**src/rtl/if_prefetch_unit.sv**
```systemverilog
// Instruction-fetch stage: a single-outstanding request port to instruction memory,
// a FIFO_DEPTH-entry prefetch buffer towards decode, and EX redirect/flush handling.
module if_prefetch_unit #(
  parameter int              XLEN       = 32,
  parameter logic [XLEN-1:0] RESET_PC   = '0,
  parameter int              FIFO_DEPTH = 4
) (
  input  logic            clk,
  input  logic            rst,
  input  logic            redirect_valid,
  input  logic            redirect_jalr,
  input  logic [XLEN-1:0] redirect_pc,
  output logic            cs_i_n,
  output logic [XLEN-1:0] i_addr,
  input  logic            i_ready,
  input  logic            i_rvalid,
  input  logic [XLEN-1:0] instr_read,
  output logic            instr_valid,
  input  logic            instr_ready,
  output logic [XLEN-1:0] instrCode,
  output logic [XLEN-1:0] PC_IF,
  output logic [XLEN-1:0] PC_4_IF,
  output logic            fetch_misaligned
);
  localparam int            PW   = $clog2(FIFO_DEPTH);
  localparam int            CW   = PW + 1;
  localparam logic [CW-1:0] FULL = CW'(FIFO_DEPTH);

  logic [XLEN-1:0] fpc_q, req_pc_q;
  logic            outstanding_q, drop_q, halt_q, misaligned_q;
  logic [PW-1:0]   rd_ptr_q, wr_ptr_q;
  logic [CW-1:0]   count_q;
  logic [XLEN-1:0] fifo_pc_q    [FIFO_DEPTH];
  logic [XLEN-1:0] fifo_instr_q [FIFO_DEPTH];

  logic [XLEN-1:0] target;
  logic            req_en, accept, resp, push, pop;

  always_comb begin
    // NOTE: every always_comb output gets a default first so no path can infer a latch.
    target = redirect_pc;
    if (redirect_jalr) target[0] = 1'b0;
  end

  assign req_en = rst & ~outstanding_q & ~halt_q & ~redirect_valid & (count_q < FULL);
  assign accept = req_en & i_ready;
  assign resp   = i_rvalid & outstanding_q;
  assign push   = resp & ~drop_q & ~redirect_valid;
  assign pop    = instr_valid & instr_ready;

  assign cs_i_n           = ~req_en;
  assign i_addr           = fpc_q;
  assign instr_valid      = (count_q != '0);
  assign instrCode        = instr_valid ? fifo_instr_q[rd_ptr_q] : '0;
  assign PC_IF            = instr_valid ? fifo_pc_q[rd_ptr_q] : '0;
  assign PC_4_IF          = instr_valid ? fifo_pc_q[rd_ptr_q] + XLEN'(4) : '0;
  assign fetch_misaligned = misaligned_q;

  always_ff @(posedge clk or negedge rst) begin
    // NOTE: sequential state uses non-blocking assignments only, so all registers update together.
    if (!rst) begin
      fpc_q         <= RESET_PC;
      req_pc_q      <= '0;
      outstanding_q <= 1'b0;
      drop_q        <= 1'b0;
      halt_q        <= 1'b0;
      misaligned_q  <= 1'b0;
      rd_ptr_q      <= '0;
      wr_ptr_q      <= '0;
      count_q       <= '0;
    end else begin
      misaligned_q <= redirect_valid & target[1];
      if (resp) begin
        outstanding_q <= 1'b0;
      end else if (accept) begin
        outstanding_q <= 1'b1;
        req_pc_q      <= fpc_q;
        fpc_q         <= fpc_q + XLEN'(4);
      end
      if (redirect_valid) begin
        // A response still in flight belongs to the old path and must be thrown away.
        fpc_q    <= target;
        halt_q   <= target[1];
        drop_q   <= outstanding_q & ~i_rvalid;
        rd_ptr_q <= '0;
        wr_ptr_q <= '0;
        count_q  <= '0;
      end else begin
        if (resp) drop_q <= 1'b0;
        if (push) wr_ptr_q <= wr_ptr_q + 1'b1;
        if (pop)  rd_ptr_q <= rd_ptr_q + 1'b1;
        case ({push, pop})
          2'b10:   count_q <= count_q + CW'(1);
          2'b01:   count_q <= count_q - CW'(1);
          default: ;
        endcase
      end
    end
  end

  // NOTE: the buffer storage is not reset; emptiness is tracked by count_q and outputs mask to zero.
  always_ff @(posedge clk) begin
    if (push) begin
      fifo_pc_q[wr_ptr_q]    <= req_pc_q;
      fifo_instr_q[wr_ptr_q] <= instr_read;
    end
  end

endmodule

```
**config.mk**
```make
export PLATFORM = ihp-sg13g2
export DESIGN_NAME = if_prefetch_unit
export DESIGN_NICKNAME = d
export VERILOG_FILES = /design/src/rtl/if_prefetch_unit.sv
export SDC_FILE = /design/constraint.sdc
export NUM_CORES = 1
export LEC_CHECK = 0
export ABC_AREA = 0
export BUFFER_PORTS_ARGS = -buffer_cell sg13g2_buf_2
export CAP_MARGIN = 20
export CORE_MARGIN = 18
export CORE_UTILIZATION = 40
export CTS_CLUSTER_DIAMETER = 60
export DETAILED_ROUTE_END_ITERATION = 12
export PLACE_DENSITY_LB_ADDON = 0.15
export SLEW_MARGIN = 20
export SYNTH_ARGS = -nofsm -noshare
export SYNTH_HDL_FRONTEND = slang
export SYNTH_SLANG_ARGS = --single-unit
```
**constraint.sdc**
```tcl
create_clock -name clk -period 2.1 [get_ports clk]
set_input_delay 0.63 -clock clk [delete_from_list [all_inputs] [get_ports clk]]
set_output_delay 0.63 -clock clk [all_outputs]
set_load 0.02 [all_outputs]
```
**ihp-sg13g2_excerpts/config.mk**
```make
# Some lines of ihp-sg13g2/config.mk
# A value set with ?= is a default, which the design's own settings replace.
export DONT_USE_CELLS += \
sg13g2_lgcp_1 \
sg13g2_sighold \
sg13g2_slgcp_1 \
sg13g2_dfrbp_2
export IO_PLACER_V ?= Metal2
export IO_PLACER_H ?= Metal3
export MIN_ROUTING_LAYER    ?= Metal2
export MAX_ROUTING_LAYER    ?= Metal5
```
**ihp-sg13g2_excerpts/tech.lef**
```lef
# Some lines of ihp-sg13g2/lef/sg13g2_tech.lef
LAYER Metal1
  TYPE ROUTING ;
  DIRECTION HORIZONTAL ;
  PITCH 0.42 ;
  WIDTH 0.16 ;
END Metal1
LAYER Metal2
  TYPE ROUTING ;
  DIRECTION VERTICAL ;
  PITCH 0.48 ;
  WIDTH 0.20 ;
END Metal2
LAYER Metal3
  TYPE ROUTING ;
  DIRECTION HORIZONTAL ;
  PITCH 0.42 ;
  WIDTH 0.20 ;
END Metal3
LAYER Metal4
  TYPE ROUTING ;
  DIRECTION VERTICAL ;
  PITCH 0.48 ;
  WIDTH 0.20 ;
END Metal4
LAYER Metal5
  TYPE ROUTING ;
  DIRECTION HORIZONTAL ;
  PITCH 0.42 ;
  WIDTH 0.20 ;
END Metal5
# Some lines of ihp-sg13g2/lef/sg13g2_stdcell.lef
SITE CoreSite
  CLASS CORE ;
  SIZE 0.48 BY 3.78 ;
END CoreSite
```
**ihp-sg13g2_excerpts/setRC.tcl**
```tcl
# Some lines of ihp-sg13g2/setRC.tcl
# kohm/um and pF/um, for estimates until the routed wires are extracted.
set_layer_rc -layer Metal2 -resistance 2.53519E-03 -capacitance 1.69121E-04
set_layer_rc -layer Metal3 -resistance 1.54329E-03 -capacitance 1.82832E-04
set_layer_rc -layer Metal4 -resistance 6.31424E-04 -capacitance 1.66454E-04
set_layer_rc -layer Metal5 -resistance 6.84051E-04 -capacitance 8.57431E-05
set_wire_rc -signal -resistance 2.07259E-03 -capacitance 1.73072E-04
set_wire_rc -clock -resistance 2.48603E-03 -capacitance 1.44812E-04
```
**ihp-sg13g2_excerpts/cells.lib**
```liberty
/* Excerpt of the cell library that the flow read, with its values unchanged. It holds, for a
   selection of cell families, the type with the most total area after synthesis of the first run.
   Some cells of the worst setup path after synthesis of the first run are included. Some of that
   path's arcs have their delay table, with only the index points near the path's slews and loads.
   Where several tables fit an arc's edges, the slowest sets its delay; tables that set no delay on
   this path are left out. Further tables are examples, with their first few index points only.
   Everything else is left out. */
/* ihp-sg13g2/lib/sg13g2_stdcell_typ_1p20V_25C.lib */
library (sg13g2_stdcell_typ_1p20V_25C) {
  delay_model : table_lookup;
  capacitive_load_unit (1,pf);
  leakage_power_unit : "1pW";
  time_unit : "1ns";
  voltage_unit : "1V";
  input_threshold_pct_fall : 50;
  input_threshold_pct_rise : 50;
  nom_temperature : 25;
  nom_voltage : 1.2;
  output_threshold_pct_fall : 50;
  output_threshold_pct_rise : 50;
  slew_lower_threshold_pct_fall : 20;
  slew_lower_threshold_pct_rise : 20;
  slew_upper_threshold_pct_fall : 80;
  slew_upper_threshold_pct_rise : 80;
  operating_conditions (sg13g2_stdcell_typ_1p20V_25C) {
    process : 1;
    temperature : 25;
    voltage : 1.2;
  }
  lu_table_template (TIMING_DELAY_7x7ds1) {
    variable_1 : input_net_transition;
    variable_2 : total_output_net_capacitance;
  }
  power_lut_template (passive_POWER_7x1ds1) {
    variable_1 : input_transition_time;
  }
  cell (sg13g2_and2_1) {
    area : 9.072;
    pin (X) {
      direction : "output";
      function : "(A*B)";
      timing () {
        related_pin : "B";
        timing_sense : positive_unate;
        timing_type : combinational;
        cell_fall (TIMING_DELAY_7x7ds1) {
          index_1 ("0.0186, 0.0966");
          index_2 ("0.001, 0.0234, 0.039");
          values ( \
            "0.0614448, 0.117965, 0.153018", \
            "0.0973659, 0.155017, 0.190214" \
          );
        }
      }
    }
    pin (A) {
      direction : "input";
      capacitance : 0.00254256;
    }
    pin (B) {
      direction : "input";
      capacitance : 0.00253612;
    }
  }
  cell (sg13g2_buf_1) {
    area : 7.2576;
    cell_leakage_power : 110.317;
    pin (X) {
      direction : "output";
      function : "A";
      timing () {
        related_pin : "A";
        timing_sense : positive_unate;
        timing_type : combinational;
        cell_rise (TIMING_DELAY_7x7ds1) {
          index_1 ("0.0186, 0.0966, 0.174, 0.3294");
          index_2 ("0.0648, 0.108, 0.18");
          values ( \
            "0.230819, 0.350969, 0.551218", \
            "0.26469, 0.385024, 0.585176", \
            "0.286279, 0.406452, 0.606907", \
            "0.317797, 0.437829, 0.63809" \
          );
        }
      }
    }
    pin (A) {
      direction : "input";
      capacitance : 0.00226339;
    }
  }
  cell (sg13g2_buf_16) {
    area : 45.36;
    pin (X) {
      direction : "output";
      function : "A";
      timing () {
        related_pin : "A";
        timing_sense : positive_unate;
        timing_type : combinational;
        cell_rise (TIMING_DELAY_7x7ds1) {
          index_1 ("0.0186, 0.0966");
          index_2 ("0.001, 0.3744, 0.624");
          values ( \
            "0.0559696, 0.129942, 0.174003", \
            "0.09361, 0.168776, 0.212744" \
          );
        }
      }
    }
    pin (A) {
      direction : "input";
      capacitance : 0.0170499;
    }
  }
  cell (sg13g2_buf_2) {
    area : 9.072;
    pin (X) {
      direction : "output";
      function : "A";
      timing () {
        related_pin : "A";
        timing_sense : positive_unate;
        timing_type : combinational;
        cell_rise (TIMING_DELAY_7x7ds1) {
          index_1 ("0.174, 0.3294, 0.6408");
          index_2 ("0.0468, 0.078, 0.1296");
          values ( \
            "0.190429, 0.234213, 0.306203", \
            "0.229717, 0.272788, 0.344359", \
            "0.287749, 0.330368, 0.401223" \
          );
        }
      }
    }
    pin (A) {
      direction : "input";
      capacitance : 0.00261926;
    }
  }
  cell (sg13g2_buf_4) {
    area : 14.5152;
    pin (X) {
      direction : "output";
      function : "A";
      timing () {
        related_pin : "A";
        timing_sense : positive_unate;
        timing_type : combinational;
        cell_rise (TIMING_DELAY_7x7ds1) {
          index_1 ("0.0186, 0.0966");
          index_2 ("0.001, 0.0936");
          values ( \
            "0.0708627, 0.146472", \
            "0.112562, 0.189354" \
          );
        }
      }
    }
    pin (A) {
      direction : "input";
      capacitance : 0.00370215;
    }
  }
  cell (sg13g2_dfrbpq_1) {
    area : 48.9888;
    cell_leakage_power : 510.516;
    pin (Q) {
      direction : "output";
      function : "IQ";
      timing () {
        related_pin : "CLK";
        timing_sense : non_unate;
        timing_type : rising_edge;
        cell_rise (TIMING_DELAY_7x7ds1) {
          index_1 ("0.0186, 0.0966");
          index_2 ("0.001, 0.0234");
          values ( \
            "0.156312, 0.221556", \
            "0.193883, 0.259702" \
          );
        }
      }
    }
    pin (CLK) {
      direction : "input";
      capacitance : 0.00276968;
      internal_power () {
        rise_power (passive_POWER_7x1ds1) {
          index_1 ("0.0186, 0.0966");
          values ( \
            "0.0110468, 0.0106605" \
          );
        }
      }
    }
    pin (D) {
      direction : "input";
      capacitance : 0.00141962;
    }
    pin (RESET_B) {
      direction : "input";
      capacitance : 0.00508666;
    }
    ff (IQ,IQN) {
      clear : "RESET_B'";
      clocked_on : "CLK";
      next_state : "D";
    }
  }
  cell (sg13g2_mux2_1) {
    area : 18.144;
    cell_leakage_power : 246.339;
    pin (X) {
      direction : "output";
      function : "(!S*A0)+(S*A1)";
    }
    pin (A0) {
      direction : "input";
      capacitance : 0.00278055;
    }
    pin (A1) {
      direction : "input";
      capacitance : 0.00288461;
    }
    pin (S) {
      direction : "input";
      capacitance : 0.00505031;
    }
  }
  cell (sg13g2_mux4_1) {
    area : 38.1024;
    pin (X) {
      direction : "output";
      function : "(A0*(!S0*!S1))+(A1*(S0*!S1))+(A2*(!S0*S1))+(A3*(S0*S1))";
      timing () {
        related_pin : "S0";
        timing_sense : negative_unate;
        timing_type : combinational;
        when : "(A2 * !A3 * S1)";
        cell_fall (TIMING_DELAY_7x7ds1) {
          index_1 ("0.174, 0.3294");
          index_2 ("0.001, 0.0234, 0.039");
          values ( \
            "0.259685, 0.3404, 0.380296", \
            "0.296848, 0.377372, 0.417106" \
          );
        }
      }
    }
    pin (A0) {
      direction : "input";
      capacitance : 0.0027824;
    }
    pin (A1) {
      direction : "input";
      capacitance : 0.00275974;
    }
    pin (A2) {
      direction : "input";
      capacitance : 0.00278105;
    }
    pin (A3) {
      direction : "input";
      capacitance : 0.00284281;
    }
    pin (S0) {
      direction : "input";
      capacitance : 0.00824878;
    }
    pin (S1) {
      direction : "input";
      capacitance : 0.00501805;
    }
  }
}
```
# Word-level counts from Yosys, hierarchy flattened
# Memory sizes are Yosys's and may differ from the RTL's.
# Index checks and enable logic that the tools add are counted.
# W data, S select, Z words.
[totals]
out_inout_bits = 131
regBits = 75
ramBits = 256
input_bits = 71
memories = 2
[classes]
n_addsub = 6
n_eq_ne = 3
reduce_logical = 9
muxes = 19
n_bitwise = 18
n_lt_le_gt_ge = 1
[mem_list]
columns = ["memory", "words", "width", "rd", "rd_ports_with_merged_regs", "wr", "line_no", "rtl"]
rows = [
  ["fifo_instr_q", 4, 32, 1, 0, 1, "34", "logic [XLEN-1:0] fifo_instr_q [FIFO_DEPTH];"],
  ["fifo_pc_q", 4, 32, 1, 0, 1, "33", "logic [XLEN-1:0] fifo_pc_q [FIFO_DEPTH];"],
]
[ops]
columns = ["op", "count"]
rows = [
  ["$mux W32", 6],
  ["$add A32 B3 Y32 const B", 2],
  ["$and A1 B1 Y1", 11],
  ["$reduce_bool A2 Y1", 5],
  ["$mux W2", 4],
  ["$mux W1", 7],
  ["$not A1 Y1", 7],
  ["$pmux W3 S2", 1],
  ["$reduce_bool A3 Y1", 2],
  ["$add A2 B1 Y2 const B", 2],
  ["$reduce_and A2 Y1", 2],
  ["$add A3 B1 Y3 const B", 1],
  ["$lt A3 B3 Y1 const B", 1],
  ["$mux W3", 1],
  ["$sub A3 B1 Y3 const B", 1],
  ["$eq A2 B1 Y1 const B", 1],
  ["$eq A2 B2 Y1 const B", 1],
  ["$ne A2 B2 Y1 const B", 1],
]

# Longest topological paths before layout
# Gate-level depths: netlist of the first run.
[logic_depth]
word_depth = 9
mapped_depth = 10

# Worst setup path before layout of the first run
# OpenSTA, ideal clock, no wires.
[synth_path]
kind = "reg2out"
startpoint = "register rd_ptr_q[0]"
endpoint = "output PC_IF[0]"
stages_incl_launch_ff = 9
arrival_ns = 1.624
path_buffers = 6
required_time_ns = 1.470
slack_ns = -0.154
cell_sequence = "dfrbpq_1 -> buf_16 -> buf_16 -> buf_4 -> buf_1 -> buf_2 -> mux4_1 -> and2_1 -> buf_1"
[synth_between]
elab_chain_len = 2
[synth_rtl]
columns = ["item", "line_no", "rtl"]
rows = [
  ["start, declared", "31", "logic [PW-1:0] rd_ptr_q, wr_ptr_q;"],
  ["start signal, assigned", "91", "if (pop) rd_ptr_q <= rd_ptr_q + 1'b1;"],
  ["$mem_v2 Z4 W32", "-", ""],
  ["$mux W32", "55", "assign PC_IF = instr_valid ? fifo_pc_q[rd_ptr_q] : '0;"],
  ["end, declared", "21", "output logic [XLEN-1:0] PC_IF,"],
]
# Every way passes these cells.

# Final worst setup path of the first run
[layout_path]
startpoint = "register rd_ptr_q[0]"
endpoint = "output PC_4_IF[26]"
[layout_between]
elab_chain_len = 3
[layout_rtl]
columns = ["item", "line_no", "rtl"]
rows = [
  ["$mem_v2 Z4 W32", "-", ""],
  ["$add A32 B3 Y32", "56", "assign PC_4_IF = instr_valid ? fifo_pc_q[rd_ptr_q] + XLEN'(4) : '0;"],
  ["$mux W32", "56", ""],
  ["end, declared", "22", "output logic [XLEN-1:0] PC_4_IF,"],
]
# Every way passes these cells.

# Use of the excerpt's cells after synthesis of the first run
[synth_cell_usage]
columns = ["cell_type", "count", "area_um2"]
rows = [
  ["dfrbpq_1", 331, 16215.3],
  ["mux2_1", 283, 5134.8],
  ["mux4_1", 64, 2438.6],
  ["buf_1", 86, 624.2],
  ["and2_1", 67, 607.8],
  ["buf_16", 3, 136.1],
  ["buf_2", 6, 54.4],
  ["buf_4", 1, 14.5],
  ["types not in the excerpt (26)", 365, 3423.2],
  ["total", 1206, 28648.8],
]

# Slew, load and delay along the worst setup path after synthesis of the first run
# OpenSTA, ideal clock, no wires.
[synth_launch]
kind = "reg2out"
launch_clock_arrival_ns = 0.0000
[synth_arcs]
columns = ["cell_type", "pins", "edge_in_out", "in_slew_ns", "load_pF", "arc_delay_ns"]
rows = [
  ["dfrbpq_1", "CLK -> Q", "rise -> rise", 0.0000, 0.0173, 0.1948],
  ["buf_16", "A -> X", "rise -> rise", 0.0798, 0.0370, 0.0928],
  ["buf_16", "A -> X", "rise -> rise", 0.0259, 0.0998, 0.0791],
  ["buf_4", "A -> X", "rise -> rise", 0.0388, 0.0908, 0.1552],
  ["buf_1", "A -> X", "rise -> rise", 0.1044, 0.0768, 0.3003],
  ["buf_2", "A -> X", "rise -> rise", 0.3193, 0.0876, 0.2836],
  ["mux4_1", "S0 -> X", "rise -> fall", 0.1881, 0.0025, 0.2684],
  ["and2_1", "B -> X", "fall -> fall", 0.0391, 0.0222, 0.1248],
  ["buf_1", "A -> X", "fall -> fall", 0.0771, 0.0200, 0.1250],
]
[synth_path_end]
arrival_ns = 1.6240
required_time_ns = 1.4700
slack_ns = -0.1540

==> results of run 1 <==
## state kept, by name, summed over array words and instances (netlist names)
signal / cells
fifo_instr_q: 128
fifo_pc_q: 128
i_addr: 32
req_pc_q: 32
count_q: 3
rd_ptr_q: 2
wr_ptr_q: 2
drop_q: 1
fetch_misaligned: 1
halt_q: 1
outstanding_q: 1
## cell type report
| class | instances | area, um^2 | area share [%] |
|---|---|---|---|
| Sequential cell | 331 | 16200 | 44.2 |
| Multi-Input combinational cell | 751 | 11500 | 31.4 |
| Timing Repair Buffer | 408 | 4240 | 11.5 |
| Clock buffer | 65 | 2620 | 7.15 |
| Tie cell | 256 | 1860 | 5.06 |
| Inverter | 26 | 147 | 0.401 |
| Clock inverter | 9 | 63.5 | 0.173 |
## cell families (layout without fill, tap and decap cells)
logic type | Yosys count | count (layout) | share of synthesized area [%]
AO/OA/AOI/OAI | 96 | 96 | 3.39
AND/OR/NAND/NOR | 280 | 280 | 8.66
XOR/XNOR | 28 | 28 | 1.42
multiplexers | 347 | 347 | 26.4
flip-flops | 331 | 331 | 56.6
other | 1 | 256 | 0.0253
buffers and inverters | 123 | 508 | 3.47
## tightest hold or removal path, cell delays in order, from the launching register on
cell	delay (ps)
dfrbpq_1	180
nand2b_1	40
a22oi_1	50
## repair_timing
item	CTS	global route
hold buffers	0	0
resized for setup	60	49
setup buffers	11	12
pin swaps	24	18
setup endpoints to repair	96	83
## stage by stage
| step | utilization [%] | std cells |
|---|---|---|
| 4_1_cts | 51.4 | 1840 |
| 5_1_grt | 51.9 | 1846 |
| 3_3_place_gp | 47.0 | 1756 |
| 6_report | 51.9 | 1846 |
| 2_1_floorplan | - | 1461 |
| 3_5_place_dp | 47.0 | 1756 |
## where the power goes
part           total (mW)  internal, mW  switching [mW]
sequential           10.1          9.62           0.429
combinational        2.25          1.26           0.989
clock                5.92          3.98            1.93
## Yosys cell counts (all sizes together) (13+ instances only)
library cell and number:
a21oi 18, buf 97, and2 67, nand2b 13, mux4 64, nand3 27, a21o 13, xor2 18
nand2 55, mux2 283, o21ai 46, nor3 19, a22oi 15, nand4 16, nor2 50, dfrbpq 331
inv 26
## worst max path at each step
| stage | start | cells after the start | slack [ps] | to |
|---|---|---|---|---|
| detailed placement | rd_ptr_q[0] | 11 | -270 | PC_4_IF[31] |
| global route | rd_ptr_q[0] | 11 | -610 | PC_4_IF[31] |
| CTS | rd_ptr_q[0] | 11 | -480 | PC_4_IF[31] |
| finish | rd_ptr_q[0] | 11 | -470 | PC_4_IF[26] |
| floorplan | rd_ptr_q[0] | 9 | -40 | PC_4_IF[28] |
| global placement | rd_ptr_q[0] | 11 | -210 | PC_4_IF[31] |
## layer usage
metal,track usage [%],up-vias
Metal5,0,-
Metal1,-,5668
Metal4,0,0
Metal3,13.9,88
Metal2,17.2,4765
==> summary.md, run 1 <==
| Metric | Value |
|---|---|
| Routed vias/inst | `5.70` |
| Leak | `2390 nW` |
| Antenna violations before repair | `0` |
| Yosys reg bits | `331` |
| Placement Rows | `70` |
| Clk_skew | `6.70 ps` |
| Clock Pin Slew Worst Setup and Hold Paths | `30 ps` |
| Syn avg cell area | `23.8 um^2` |
| Distinct cells, synth | `34` |
| Worst Hold Class | `flip-flop to flip-flop` |
| R2R setup slack | `440 ps` |
| Crit path DAT | `1940 ps` |
| Max Cap Violations | `0` |
| Share of cells above drive strength 1 | `21.7%` |
| Avg WL per Cell | `30.0 um` |
| Crit path max-delay family | `buffers and inverters` |
| R2R cell count | `8` |
| Metal4 WL | `489 um` |
| Final hold violations | `0` |
| H-tree levels | `3` |
| Die Wd | `304 um` |
| Residual DRC count | `0` |
| Post-synth top area cell | `dfrbpq_1` |
| PortBufs | `201` |
| Vias | `10,500` |
| CORE AREA | `70,700 um^2` |
| Setup Viol. Count Final | `27` |
| Max IR drop VDD | `9110 uV` |
| Cells after synthesis | `1,206` |
| Max-slew headroom | `86.4%` |
| Critical Path RT | `1470 ps` |
| First-pass GRT wire length | `83.8 mm` |
| Top Metal Used | `Metal4` |
| Filler instances | `3,805` |
| Largest net degree at the start of global routing | `9` |
| Layout net count | `1,901` |
| Hold path endpoint | `drop_q` |
| Post-Route WL | `55.4 mm` |
| Placed Area | `33,200 um^2` |
| Max stage delay cell, worst path | `mux4_1` |
| GP Congestion | `0.529` |
| Dpl hpwl | `43.3 mm` |
| DRT Metal2 WL | `27.5 mm` |
| Num tapcells | `0` |
| Vias in the first global route | `11,700` |
| Clock root cell | `buf_8` |
| Pre-Repair DR Iteration Count | `4` |
| Most frequent cells in the layout | `dfrbpq_1 (326), mux2_1 (282), tiehi (256)` |
| Setup WS pre-CTS | `-266 ps` |
| RSZ-0062 raised after global routing | `true` |
| Maximum buffer depth of the clock tree | `3` |
| Failing checks | `setup timing` |
| Origin of the worst min-delay path | `drop_q` |
| Final Cell Area | `36,700 um^2` |
| Critical path class | `flip-flop to output port` |
| Die Y | `304 um` |
| Setup_tns | `-9880 ps` |
| Total GRT Usage | `7.71%` |
| Worst setup SP type | `flip-flop` |
| Max stage delay on crit path | `210 ps` |
| Final Max Tran Viols | `0` |
| Max Clk Rate | `389 MHz` |
| Yosys warnings | `1` |
| Sink Count | `331` |
| Reg2reg start | `count_q[2]` |
| # diodes | `0` |
| Power Total | `18.2 mW` |
| Critical path, cell by cell | `buf_8 > mux4_1 > nand4_1 > buf_4 > nor4_2 > buf_2 > nand3_1 > buf_1 > xor2_1 > nor2_2 > buf_2` |
| Max-fanout violation count | `0` |
| Boundary Pins | `202` |
| Synth top area cells | `dfrbpq_1 (57%), mux2_1 (18%), mux4_1 (8.5%), buf_1 (2.2%), and2_1 (2.1%)` |
| P&R area growth vs syn | `28.1%` |
| DR WL Metal3 | `27.4 mm` |
| Slew @ Worst Pin | `341 ps` |
| Final ANT Viol Nets | `0` |
| CTS tree | `done` |
| Pwr/cell area | `497 nW/um^2` |
| Final cycle utilization of the critical path | `122%` |
| Hold WS | `305 ps` |
| Top-area cell type share of the netlist area | `56.6%` |
| Status | `finished with violations` |
| Post-route setup slack | `-471 ps` |
| Worst-skew pair later-pin latency | `320 ps` |
| Initial drt markers | `356` |
| Critical Path End Type | `output port` |
| Critical path peak fanout | `5` |
| Most frequent cell on the critical path | `buf_2` |
| Seq/Total Area, Yosys | `56.6%` |
| WHS Path Cells | `2` |
| Top FF cell, synth | `dfrbpq_1` |
| Die Area | `92,200 um^2` |
| Reg2reg end | `i_addr[25]` |
| Mapped cell area | `28,600 um^2` |
| Gr ovfl total | `0` |
| CP bufs+invs | `5` |
| Min cycle time layout | `2570 ps` |
| Initial core utilization | `40.5%` |
| Most common cell after layout, fill and taps aside | `dfrbpq_1` |
| CTS buffer count | `56` |
No activity file was read; power rests on OpenSTA's default activity.
==> run 2: changes to the inputs <==
--- a/config.mk
+++ b/config.mk
@@ -9,11 +9,11 @@
 export BUFFER_PORTS_ARGS = -buffer_cell sg13g2_buf_2
 export CAP_MARGIN = 20
 export CORE_MARGIN = 18
-export CORE_UTILIZATION = 40
+export CORE_UTILIZATION = 52
 export CTS_CLUSTER_DIAMETER = 60
 export DETAILED_ROUTE_END_ITERATION = 12
 export PLACE_DENSITY_LB_ADDON = 0.15
-export SLEW_MARGIN = 20
+export SLEW_MARGIN = 10
 export SYNTH_ARGS = -nofsm -noshare
 export SYNTH_HDL_FRONTEND = slang
 export SYNTH_SLANG_ARGS = --single-unit
==> run 2 against run 1 <==
  * The flow still finishes with violations (setup timing)
  * Final cell count is 0.81% higher
  * Fmax is 0.12% higher
  * Register-to-register slack hardly changed
  * Total power is 1.9% lower
  * Worst hold slack better by 3.3 ps
  * Utilization is 16 points higher
  * Global-route usage is 1.8 points higher
  * Largest power group unchanged
  * Highest routed layer unchanged
==> summary.md, run 2 (synthesis gave the netlist of run 1 again) <==
| Metric | Value |
|---|---|
| Critical path peak fanout | `7` |
| Placement Rows | `61` |
| Post-route setup slack | `-468 ps` |
| CORE AREA | `54,000 um^2` |
| Comb pwr share | `12.4%` |
| Largest regs | `fifo_instr_q: 128 flops, fifo_pc_q: 128 flops` |
| Max-fanout violation count | `0` |
| Die Y | `271 um` |
| Max stage delay cell, worst path | `mux4_1` |
| Clock Pin Slew Worst Setup and Hold Paths | `30 ps` |
| Psw | `3.26 mW` |
| CP bufs+invs | `6` |
| Area of the multi-input gates | `11,600 um^2` |
| Most frequent cell on the critical path | `buf_8` |
| Vias in the first global route | `11,800` |
| Critical path class | `flip-flop to output port` |
| Max Clk Rate | `389 MHz` |
| Pre-Repair DR Iteration Count | `4` |
| Min cycle time layout | `2570 ps` |
| Filler instances | `2,378` |
| Leak | `1360 nW` |
| Pint | `14.6 mW` |
| Clock root cell | `buf_8` |
| Setup WS pre-CTS | `-155 ps` |
| Num tapcells | `0` |
| Crit path max-delay family | `buffers and inverters` |
| Boundary Pins | `202` |
| R2R setup slack | `440 ps` |
| Worst setup SP type | `flip-flop` |
| Antenna violations before repair | `0` |
| Critical path, cell by cell | `buf_8 > buf_8 > mux4_1 > nand3_1 > buf_1 > nor4_2 > buf_2 > nand3_1 > buf_1 > a21o_1 > buf_8` |
| Hold WS | `308 ps` |
| Failing checks | `setup timing` |
| Max-slew headroom | `84.6%` |
| CTS buffer count | `53` |
| Final cycle utilization of the critical path | `122%` |
| H-tree levels | `3` |
| Max stage delay on crit path | `230 ps` |
| # diodes | `0` |
| Gr ovfl total | `0` |
| Largest net degree at the start of global routing | `9` |
| Metal4 WL | `1.10 mm` |
| RSZ-0062 raised after global routing | `true` |
| Setup Viol. Count Final | `26` |
| Initial drt markers | `469` |
| Crit path DAT | `1940 ps` |
| Initial core utilization | `53.0%` |
| Status | `finished with violations` |
| Clock share of power | `31.4%` |
| DR WL Metal3 | `24.6 mm` |
| Power Total | `17.9 mW` |
| Max IR drop VDD | `22,800 uV` |
| Pwr/cell area | `486 nW/um^2` |
| Post-Route WL | `53.7 mm` |
| CTS tree | `done` |
| Worst-skew pair later-pin latency | `320 ps` |
| Sink Count | `331` |
| Slew @ Worst Pin | `385 ps` |
| GP Congestion | `0.545` |
| DRT Metal2 WL | `28.0 mm` |
| Final hold violations | `0` |
| Die Wd | `271 um` |
| Avg WL per Cell | `28.9 um` |
| Final core utilization | `68.1%` |
| Max Cap Violations | `0` |
| Vias | `10,700` |
| P&R area growth vs syn | `28.4%` |
| First-pass GRT wire length | `82.6 mm` |
| Final ANT Viol Nets | `0` |
| Total GRT Usage | `9.49%` |
| Routed vias/inst | `5.77` |
| Share of cells above drive strength 1 | `21.1%` |
| PortBufs | `201` |
| Reg area | `16,200 um^2` |
| Die Area | `73,300 um^2` |
| Clk_skew | `12.2 ps` |
| Dpl hpwl | `42.0 mm` |
| Worst Hold Class | `flip-flop to flip-flop` |
| Critical Path RT | `1470 ps` |
| Switching share of power | `18.3%` |
| Sequential fraction of design power | `56.3%` |
| Most frequent cells in the layout | `dfrbpq_1 (329), mux2_1 (283), tiehi (256)` |
| Most common cell after layout, fill and taps aside | `dfrbpq_1` |
| Maximum buffer depth of the clock tree | `3` |
| Layout net count | `1,921` |
| Residual DRC count | `0` |
| Critical Path End Type | `output port` |
| Final Max Tran Viols | `0` |
[run 2: final cells by class]
| cell class | instances | area share (%) |
|---|---|---|
| Multi-Input combinational cell | 751 | 31.5 |
| Timing Repair Buffer | 431 | 12.2 |
| Sequential cell | 331 | 44.1 |
| Clock buffer | 59 | 6.68 |
| Tie cell | 256 | 5.05 |
| Clock inverter | 7 | 0.133 |
| Inverter | 26 | 0.404 |
[run 2: per-stage QoR]
stage	std cells	cell area (um^2)	setup TNS, ps
floorplan	1461	30500	-44.5
global placement	1775	33400	-2160
detailed placement	1775	33400	-2600
CTS	1855	36500	-9490
global route	1861	36800	-13100
finish	1861	36800	-9300
[run 2: worst paths after layout]
kind,cells past startpoint,endpoint,startpoint
min in group asynchronous,1,i_addr[28],rst
worst min register to register,2,drop_q,drop_q
max in group asynchronous,4,wr_ptr_q[1],rst
worst min-delay path,2,drop_q,drop_q
worst max-delay path,11,PC_4_IF[16],rd_ptr_q[0]
worst max register to register,6,i_addr[29],i_addr[2]
[run 2: worst min-delay path, cell delays in order (launching register included)]
cell	delay, ps
dfrbpq_1	170
nand2b_1	40
a22oi_1	50
[run 2: what timing repair did]
action,CTS,global route
setup endpoints to repair,74,64
hold buffers,0,0
pin swaps,18,8
setup buffers,14,9
gates resized for setup,76,35
[run 2: power groups by stage]
| stage | logic (mW) | clock network, mW | registers [mW] |
|---|---|---|---|
| after floorplan | 1.45 | 0 | 9.96 |
| after global placement | 2.06 | 0 | 10.1 |
| after detailed placement | 2.08 | 0 | 10.1 |
| after CTS | 2.17 | 5.65 | 10.1 |
| after global routing | 2.39 | 5.86 | 10.1 |
| final | 2.21 | 5.60 | 10.1 |
[run 2: per-layer routing]
metal	global-route usage, %	part of all wire, %
Metal3	15.9	46
Metal4	0.270	2.1
Metal5	0	0
Metal2	22.4	52
==> run 3: changes to the inputs <==
==> constraint.sdc (replaced) <==
create_clock -name clk -period 2.1 [get_ports clk]
set_input_delay 0.63 -clock clk [delete_from_list [all_inputs] [get_ports clk]]
set_output_delay 0.63 -clock clk [all_outputs]
set_load 0.01 [all_outputs]
==> run 3 against run 2 <==
  * The flow still finishes with violations (setup timing)
  * Total power is 0.59% higher
  * Critical path depth did not move
  * Die area stayed put
  * First-iteration DRC count increased by 23%
  * Worst setup slack improved by 36 ps
  * Largest cell class unchanged
  * Highest routed layer unchanged
==> summary.md, run 3 (synthesis gave the netlist of run 1 again) <==
| Metric | Value |
|---|---|
| Final core utilization | `68.1%` |
| Largest net degree at the start of global routing | `9` |
| PortBufs | `201` |
| Die Area | `73,300 um^2` |
| Final hold violations | `0` |
| Worst setup SP type | `flip-flop` |
| Min cycle time layout | `2530 ps` |
| Post-CTS Hold Buffers | `0` |
| Most frequent cell on the critical path | `buf_2` |
| Worst Hold Class | `flip-flop to flip-flop` |
| Clock root cell | `buf_8` |
| Max stage delay cell, worst path | `mux4_1` |
| Initial core utilization | `53.0%` |
| Routed vias/inst | `5.76` |
| Final cycle utilization of the critical path | `121%` |
| Die Y | `271 um` |
| Most common cell after layout, fill and taps aside | `dfrbpq_1` |
| Post-Route WL | `53.4 mm` |
| Maximum buffer depth of the clock tree | `3` |
| Max-fanout violation count | `0` |
| First-pass GRT wire length | `82.1 mm` |
| WHS Path Cells | `2` |
| Largest regs | `fifo_instr_q: 128 flops, fifo_pc_q: 128 flops` |
| Critical path class | `flip-flop to output port` |
| Share of cells above drive strength 1 | `21.5%` |
| Clock Pin Slew Worst Setup and Hold Paths | `30 ps` |
| Critical path peak fanout | `8` |
| Max IR drop VDD | `9900 uV` |
| Hold path endpoint | `drop_q` |
| Avg WL per Cell | `28.8 um` |
| Hold WS | `309 ps` |
| Placement Rows | `61` |
| Vias | `10,700` |
| Final ANT Viol Nets | `0` |
| Antenna violations before repair | `0` |
| Reg2reg start | `i_addr[2]` |
| Initial drt markers | `579` |
| Die Wd | `271 um` |
| CTS buffer count | `55` |
| R2R cell count | `6` |
| Gr ovfl total | `0` |
| Pwr/cell area | `488 nW/um^2` |
| Setup_tns | `-8880 ps` |
| Slew @ Worst Pin | `360 ps` |
| Critical Path End Type | `output port` |
| Leak | `1360 nW` |
| Max Cap Violations | `0` |
| RSZ-0062 raised after global routing | `true` |
| Final Max Tran Viols | `0` |
| Setup Viol. Count Final | `26` |
| Residual DRC count | `0` |
| Sink Count | `331` |
| Layout net count | `1,908` |
| # diodes | `0` |
| Dpl hpwl | `41.0 mm` |
| CP bufs+invs | `6` |
| Clk_skew | `8.60 ps` |
| Failing checks | `setup timing` |
| Most frequent cells in the layout | `dfrbpq_1 (330), mux2_1 (283), tiehi (256)` |
| Critical Path RT | `1470 ps` |
| Vias in the first global route | `11,800` |
| Critical path, cell by cell | `buf_16 > buf_16 > mux4_1 > buf_2 > nand4_1 > nor4_2 > buf_2 > nand3_1 > buf_1 > a21o_1 > buf_2` |
| Reg2reg end | `i_addr[29]` |
| H-tree levels | `3` |
| Total GRT Usage | `9.40%` |
| GP Congestion | `0.551` |
| Max stage delay on crit path | `220 ps` |
| Crit path DAT | `1900 ps` |
| CORE AREA | `54,000 um^2` |
| Origin of the worst min-delay path | `drop_q` |
| P&R area growth vs syn | `28.5%` |
| R2R setup slack | `490 ps` |
| Crit path max-delay family | `buffers and inverters` |
| Boundary Pins | `202` |
| Max-slew headroom | `85.6%` |
| Pre-Repair DR Iteration Count | `4` |
| CTS tree | `done` |
| Post-route setup slack | `-432 ps` |
| Status | `finished with violations` |
| Max Clk Rate | `395 MHz` |
| Worst-skew pair later-pin latency | `320 ps` |
| Num tapcells | `0` |
-- run 3: worst max-delay path by stage --
stage / end / from / slack (ps) / depth (start not counted)
detailed placement: PC_4_IF[16] / rd_ptr_q[0] / -180 / 11
CTS: PC_4_IF[16] / rd_ptr_q[0] / -460 / 11
global route: PC_4_IF[18] / rd_ptr_q[0] / -570 / 13
global placement: PC_4_IF[16] / rd_ptr_q[0] / -120 / 11
finish: PC_4_IF[16] / rd_ptr_q[0] / -430 / 11
floorplan: PC_4_IF[28] / rd_ptr_q[0] / -20 / 9
-- run 3: worst min-delay path, delay by kind of cell, from the launching register on --
| family | cells | cell delay, ps |
|---|---|---|
| simple gates | 1 | 40 |
| flops | 1 | 180 |
| compound gates | 1 | 50 |
-- run 3: cell type report --
cell class	instances	area [um^2]
clock buffer	63	2570
clock inverter	9	58.1
fill	2377	17200
inverter	26	142
multi-input combinational	751	11600
sequential	331	16200
tie	256	1860
timing repair buffer	416	4390
-- run 3: repair_timing --
item	4_1_cts	5_1_grt
resized for setup	71	41
setup endpoints to repair	62	64
setup buffers	30	9
cloned	0	0
pin swaps	34	18
-- run 3: layer usage --
metal   global-route usage, %  vias to the layer above  wire (um)  part of all wire (%)
Metal4                  0.446                        0       1350                   2.5
Metal3                   15.7                      182      24700                    46
Metal1                      -                     5675          -                     -
Metal5                      0                        -          0                     0
Metal2                   22.1                     4803      27400                    51
-- run 3: power breakdown --
group | switching, mW | internal (mW) | total (mW)
combinational | 0.870 | 1.26 | 2.13
clock | 1.89 | 3.91 | 5.80
sequential | 0.424 | 9.62 | 10.0
total | 3.19 | 14.8 | 18.0
-- run 3: through the flow --
step / instances / instance area, um^2 / total power [mW] / worst slack [ps]
after global placement: 1753 / 33300 / 12.1 / -117
final: 1852 / 36800 / 18.0 / -432
after floorplan: 1461 / 30500 / 11.3 / -23.8
after detailed placement: 1753 / 33300 / 12.1 / -183
after global routing: 1852 / 36800 / 18.6 / -566
after CTS: 1848 / 36500 / 18.0 / -462
